### src/rtl/memory_arbiter.sv
// Two-requester RAM arbiter: data port has priority over instruction fetch.
// Optional starvation guard enabled by defining MEM_ARB_FAIRNESS_EN.
module memory_arbiter #(
  parameter int STARVE_LIMIT = 4
) (
  input  logic        CLK,
  input  logic        RST,
  input  logic        iREN,
  input  logic [31:0] iaddr,
  input  logic        dREN,
  input  logic        dWEN,
  input  logic [31:0] daddr,
  input  logic [31:0] dstore,
  output logic        iwait,
  output logic        dwait,
  output logic [31:0] iload,
  output logic [31:0] dload,
  output logic        ramREN,
  output logic        ramWEN,
  output logic [31:0] ramaddr,
  output logic [31:0] ramstore,
  input  logic [31:0] ramload,
  input  logic [1:0]  ramstate,
  output logic        merr
);

  // state | meaning
  // IDLE  | no RAM strobes, pick next requester
  // DSERV | data load/store presented to RAM
  // ISERV | instruction fetch presented to RAM
  typedef enum logic [1:0] {IDLE, DSERV, ISERV} state_t;

  localparam logic [1:0] RAM_ACCESS = 2'd2;
  localparam logic [1:0] RAM_ERROR  = 2'd3;

  if (STARVE_LIMIT < 1 || STARVE_LIMIT > 7) begin : g_bad_starve_limit
    $error("memory_arbiter: STARVE_LIMIT must be in 1..7");
  end

  state_t state, next_state;
  logic   dreq;
  logic   fair_force;

  assign dreq = dREN | dWEN;

`ifdef MEM_ARB_FAIRNESS_EN
  localparam logic [2:0] STARVE_LIM3 = 3'(STARVE_LIMIT);

  logic [2:0] streak;
  logic       d_done;
  logic       i_done;

  assign d_done     = (state == DSERV) && dreq && (ramstate == RAM_ACCESS);
  assign i_done     = (state == ISERV) && iREN && (ramstate == RAM_ACCESS);
  assign fair_force = iREN && (streak >= STARVE_LIM3);

  // Counts consecutive data completions; saturates so it never wraps back below the limit.
  always_ff @(posedge CLK) begin
    if (RST) begin
      streak <= 3'd0;
    end else if (i_done) begin
      streak <= 3'd0;
    end else if (d_done && streak != 3'd7) begin
      streak <= streak + 3'd1;
    end
  end
`else
  assign fair_force = 1'b0;
`endif

  always_ff @(posedge CLK) begin
    if (RST) begin
      state <= IDLE;
    end else begin
      state <= next_state;
    end
  end

  // Strobes follow the live request so a withdrawn request drops them in the same cycle.
  always_comb begin
    next_state = state;
    iwait      = iREN;
    dwait      = dreq;
    iload      = 32'd0;
    dload      = 32'd0;
    ramREN     = 1'b0;
    ramWEN     = 1'b0;
    ramaddr    = 32'd0;
    ramstore   = 32'd0;
    merr       = 1'b0;
    case (state)
      IDLE: begin
        if (fair_force) begin
          next_state = ISERV;
        end else if (dreq) begin
          next_state = DSERV;
        end else if (iREN) begin
          next_state = ISERV;
        end
      end
      DSERV: begin
        if (!dreq) begin
          next_state = IDLE;
        end else begin
          ramaddr = daddr;
          if (dWEN) begin
            ramWEN   = 1'b1;
            ramstore = dstore;
          end else begin
            ramREN = 1'b1;
          end
          if (ramstate == RAM_ACCESS) begin
            dwait      = 1'b0;
            dload      = dWEN ? 32'd0 : ramload;
            next_state = IDLE;
          end else if (ramstate == RAM_ERROR) begin
            dwait      = 1'b0;
            merr       = 1'b1;
            next_state = IDLE;
          end
        end
      end
      ISERV: begin
        if (!iREN) begin
          next_state = IDLE;
        end else begin
          ramREN  = 1'b1;
          ramaddr = iaddr;
          if (ramstate == RAM_ACCESS) begin
            iwait      = 1'b0;
            iload      = ramload;
            next_state = IDLE;
          end else if (ramstate == RAM_ERROR) begin
            iwait      = 1'b0;
            merr       = 1'b1;
            next_state = IDLE;
          end
        end
      end
      default: next_state = IDLE;
    endcase
  end

endmodule

### config.mk
export PLATFORM = asap7
export DESIGN_NAME = memory_arbiter
export DESIGN_NICKNAME = d
export VERILOG_FILES = /design/src/rtl/memory_arbiter.sv
export SDC_FILE = /design/constraint.sdc
export NUM_CORES = 1
export LEC_CHECK = 0
export BUFFER_PORTS_ARGS = -buffer_cell BUFx3_ASAP7_75t_R
export CORE_UTILIZATION = 32
export CORNER = TC
export CTS_CLUSTER_DIAMETER = 5
export DETAILED_ROUTE_END_ITERATION = 6
export GPL_TIMING_DRIVEN = 0
export MAX_ROUTING_LAYER = M5
export PLACE_DENSITY = 0.89
export SYNTH_ARGS = -nofsm -noshare
export SYNTH_HDL_FRONTEND = slang
export SYNTH_SLANG_ARGS = --single-unit
### constraint.sdc
# times in ps, capacitances in fF
create_clock -name CLK -period 330 [get_ports CLK]
set_clock_uncertainty 20 [all_clocks]
set_input_delay 49.5 -clock CLK [delete_from_list [all_inputs] [get_ports CLK]]
set_output_delay 49.5 -clock CLK [all_outputs]
set_load 2 [all_outputs]
==> results of run 1 <==
==> final cells by class <==
type                    instances  area, µm²
repair buffers                267       23.4
fillers                       340       13.7
well taps                      56       1.63
inverters                       5      0.277
flip-flops and latches          2      0.583
clock buffers                   3      0.219
plain buffers                  23       2.65
multi-input cells             145       15.5
==> how the worst min path moves through the flow <==
| stage | from | cells after the start | slack (ps) | to |
|---|---|---|---|---|
| 3_3_place_gp | ramstate[1] | 2 | 47 | state[0] |
| 6_report | ramstate[1] | 2 | 11 | state[0] |
| 3_5_place_dp | ramstate[1] | 2 | 47 | state[0] |
| 4_1_cts | ramstate[1] | 2 | 11 | state[0] |
| 2_1_floorplan | ramstate[1] | 1 | 26 | state[0] |
| 5_1_grt | ramstate[1] | 2 | 11 | state[0] |
==> worst reg2reg max path: stages, from the launching register on <==
cell and delay, ps:
DFFHQNx1 50, BUFx6f 25, NOR2x1 12, AO21x1 16, AND4x1 31
==> routing by layer <==
layer | GRT usage, % | routed length [µm]
M4 | 9.41 | 185
M2 | 24.5 | 344
M6 | - | 0
M3 | 22.2 | 402
M5 | 6.95 | 104
M7 | - | 0
==> placed cells by master (no fill, tap or decap), drive strengths merged <==
cell type and count:
NOR2 4, OR3 2, AOI21 1, AO21 1
AND4 2, AND3 67, BUF 293, AND2 33
OR2 1, DFFHQN 2, INV 5, OA211 2
AO22 32
==> through the flow <==
step                      instances  instance area (µm²)  worst slack (ps)
after floorplan                 175                 19.0              77.2
after global placement          498                 44.0              53.6
after detailed placement        498                 44.0              51.7
after CTS                       501                 44.2              15.3
after global routing            501                 44.2              6.95
final                           501                 44.2              15.9
==> power groups by stage <==
stage	registers [µW]	logic [µW]	clock network, µW
final	8.18	98.9	13.2
after global routing	8.21	102	13.9
after CTS	8.19	99.4	13.3
after detailed placement	8.30	99.3	0
after global placement	8.27	98.4	0
after floorplan	8.26	37.6	0
==> kinds of logic after synthesis <==
kind of cell / after synthesis / synth area share [%]
buf+inv: 28 / 15.4
compound gates: 36 / 26.8
simple gates: 109 / 54.7
flops: 2 / 3.07
==> metrics, run 1 <==
Core Box Area=58.0 µm²; critical path data arrival time=245 ps; wire length per cell=2.07 µm; Initial DRT Pass Iterations=4; Reg power frac=6.8%; power share of the combinational group=82.2%; count leader, synth=AND3x2; grt ovf=0; cell count after synthesis=175; number of synthesized register bits=2; RSZ-0062 raised after global routing=false; PostCTS Resize Cnt=0; Worst-Skew Late Latency=33 ps; Hold-fix buffers, CTS=0; sequential area share after synthesis=3.07%; Fmax=3.18 GHz; Clk pwr share=10.9%; cts bufs inserted=3; vias in the first global route=2927; Die H=9.71 µm; Syn Nets=310; H-Tree Depth=1; Antenna Violating Nets Remaining=0; Bufs and invs on worst path=3; Sw Ratio=34.1%; first-pass GRT wire length=1.53 mm; crit-path max FO=10; Util after Layout=76.3%; Worst-Margin Slew=43.8 ps; net switching power figure=41.0 µW; Starting Density=32.8%; leading area contributor after synthesis=AO22x2; NumNets Final=582; Crit. path cell count=5; max FFs per register=2; clock sink count=2; critical path cell sequence=INVx3 -> OA211x2 -> BUFx3 -> AO22x2 -> BUFx3; Yosys top cell area share=24.5%; CTS root buffer=BUFx2; Post-synth top cells=AND3x2, AND2x2, AO22x2; reg2reg end=state[1]; Cell variety after synth=21; fraction of registers with async set or reset after synthesis=0%; Synth area leaders=AO22x2, AND3x2, AND2x2; clk slew on worst S/H paths=7 ps; flop2flop setup slack=162 ps; post-layout power=120 µW; peak supply drop=847 µV; delay-heaviest family, CP=compound AO/OA/AOI/OAI gates; Final TNS setup=0 ps; Biggest register=state; CTS max path bufs=2; Crit Path Category=reg2out; I/O Pins=268; Total GRT Usage=16.5%; biggest regs=state (2); Worst Setup EP=ramaddr[23]; Leak Pwr=0.0614 µW; Routed WL=1.04 mm; ys flop type=DFFHQNx1; FP Rows=28; CTS tree=done; crit path launch=state[0]; Reg2Reg Launch Point=state[1]; YS warnings=1; internal power=79.2 µW; R2R depth=4; Port Buffer Count=267; max-cap violations=0; Hold WS=11.2 ps; share of cells above drive strength 1=90.3%; crit path launch type=flip-flop; number of vias per cell=6.08; total number of vias=3048; die area=94.3 µm²; Finish-stage setup viols=0; Mapped Area=19.0 µm²; die width=9.71 µm; required time worst endpoint=261 ps; DR iter-0 viols=54; HP Class=in2reg; crit path time final=314 ps; Slowest-stage cell, CP=DFFHQNx1; fin crit share=95.2%; DRC violations left=0; final hold violations=0; RD Place Congestion=0.665; headroom to the max-slew limit=86.3%; Setup Fix Bufs, Post-CTS=0; area grow syn2layout=132%; antenna cells=0; Worst path max stage delay=63 ps; largest net degree at the start of global routing=11; mean post-synth cell area=0.109 µm²; status=finished, final reports clean; Top cell by count, worst path=BUFx3; Pwr Density=2720 nW/µm²; final slew viol count=0; dpl hpwl=937 µm; CP Capture Type=output pin
No activity file was read; power rests on OpenSTA's default activity.
==> inputs of run 2 (changes only) <==
==> constraint.sdc (replaced) <==
# times in ps, capacitances in fF
create_clock -name CLK -period 330 [get_ports CLK]
set_clock_uncertainty 20 [all_clocks]
set_input_delay 16.5 -clock CLK [delete_from_list [all_inputs] [get_ports CLK]]
set_output_delay 16.5 -clock CLK [all_outputs]
set_load 2 [all_outputs]
==> run 2 against run 1 <==
  * Sequential cell count unchanged
  * Total power grew 0.95%
  * Fmax increased by 11%
  * Via count rose by 1.5%
  * Final area grew 0.82%
  * Clock power about the same
  * Largest cell class unchanged
==> metrics, run 2 (same netlist as run 1, synthesis figures left out) <==
grt ovf=0 (unchanged); clock sink count=2 (unchanged); required time worst endpoint=294 ps (+33 ps); headroom to the max-slew limit=85.8% (-0.48 points); CTS max path bufs=2 (unchanged); final slew viol count=0 (unchanged); Biggest register=state; Setup Slack @ Placement=84.7 ps (+33.0 ps); die area=94.3 µm² (unchanged); Crit Path Category=reg2out; Multi-input gate area=15.5 µm² (unchanged); H-Tree Depth=1 (unchanged); wire length per cell=2.06 µm (-0.41%); final cell count without fillers=506 (+1.0%); area grow syn2layout=134%; register area=0.583 µm² (unchanged); Pwr Density=2720 nW/µm² (+0.13%); share of cells above drive strength 1=90.4% (+0.11 points); Worst-Skew Late Latency=33 ps (about the same); Core Box Area=58.0 µm² (unchanged); number of vias per cell=6.11 (+0.51%); Setup WS post-layout=47.4 ps (+31.5 ps); fin crit share=85.6% (-9.6 points); Fmax=3.54 GHz (+11%); crit path time final=283 ps (-31.5 ps); RD Place Congestion=0.665 (unchanged); HP Class=in2reg; NumNets Final=587 (+0.86%); Port Buffer Count=267 (unchanged); total number of vias=3094 (+1.5%); PostCTS Resize Cnt=0 (unchanged); Leak Pwr=0.0618 µW (+0.66%); Die H=9.71 µm (unchanged); Util after Layout=76.9% (+0.63 points); I/O Pins=268 (unchanged); critical path data arrival time=246 ps (about the same); Total GRT Usage=16.6% (+0.11 points); first-pass GRT wire length=1.54 mm (+0.85%); RSZ-0062 raised after global routing=false; most common cell after layout, fill and taps aside=BUFx3; CTS root buffer=BUFx2; die width=9.71 µm (unchanged); Antenna Violating Nets Remaining=0 (unchanged); crit-path max FO=10 (unchanged); most frequent cells in the layout=BUFx3, AND3x2, AND2x2, AO22x2, AND3x1; DR WL M3=409 µm (+1.7%); crit path launch type=flip-flop; Worst-Margin Slew=45.3 ps (+1.54 ps); top sig layer=M5; CP Capture Type=output pin; DRC violations left=0 (unchanged); Setup Fix Bufs, Post-CTS=0 (unchanged); M4 wire len=185 µm (unchanged); cts bufs inserted=3 (unchanged); Fill cells=332 (-2.4%); DR iter-0 viols=63 (+17%); max-cap violations=0 (unchanged); wire length on M2=345 µm (+0.29%); clk slew on worst S/H paths=7 ps (about the same); Final TNS setup=0 ps (unchanged); biggest regs=state (2); placed instance count=498 (unchanged); largest net degree at the start of global routing=11 (unchanged); Starting Density=32.8% (unchanged); Routed WL=1.04 mm (+0.58%); dpl hpwl=937 µm (unchanged); CTS tree=done; final hold violations=0 (unchanged); post-layout power=121 µW (+0.95%); Initial DRT Pass Iterations=3 (-1); peak supply drop=847 µV (about the same); antenna cells=0 (unchanged); Finish-stage setup viols=0 (unchanged); FP Rows=28 (unchanged); vias in the first global route=2953 (+0.89%); status=finished, final reports clean; Hold-fix buffers, CTS=5 (+5); max FFs per register=2 (unchanged)
==> run 2: layer usage <==
metal  global-route usage, %  vias up
M1                         -     1190
M2                      24.7     1424
M3                      22.5      351
M4                      9.36      129
M5                      6.77        0
M6                         -        0
M7                         -        -
==> run 2: power by group <==
part	switching, µW	internal, µW	total, µW
Clock	4.10	9.06	13.2
Sequential	0.473	7.73	8.20
Combinational	36.9	63.1	100
Total	41.4	79.9	121
==> run 2: final timing paths <==
path                                     to  slack [ps]  depth (start not counted)  startpoint
worst min-delay path               state[1]           5                          4         RST
worst max-delay path            ramaddr[23]          47                          5    state[0]
worst max register to register     state[1]         146                          5    state[1]
worst min register to register     state[1]          65                          2    state[0]
==> run 2: metrics by stage <==
step	hold WS, ps	instance area, µm²
finish	4.58	44.6
global route	5.04	44.6
CTS	3.49	44.6
detailed placement	13.5	44.0
global placement	13.6	44.0
floorplan	-6.83	19.0
==> run 2: worst max-delay path: stages (launching register included) <==
cell,delay (ps)
DFFHQNx1,64
INVx3,18
OA211x2,49
BUFx3,30
AO22x2,30
BUFx3,19
==> run 2: final cells by class <==
| cell class | count | area share (%) |
|---|---|---|
| plain buffers | 23 | 5.95 |
| clock buffers | 3 | 0.490 |
| inverters | 5 | 0.621 |
| multi-input cells | 145 | 34.8 |
| flip-flops and latches | 2 | 1.31 |
| well taps | 56 | 3.66 |
| repair buffers | 272 | 53.2 |
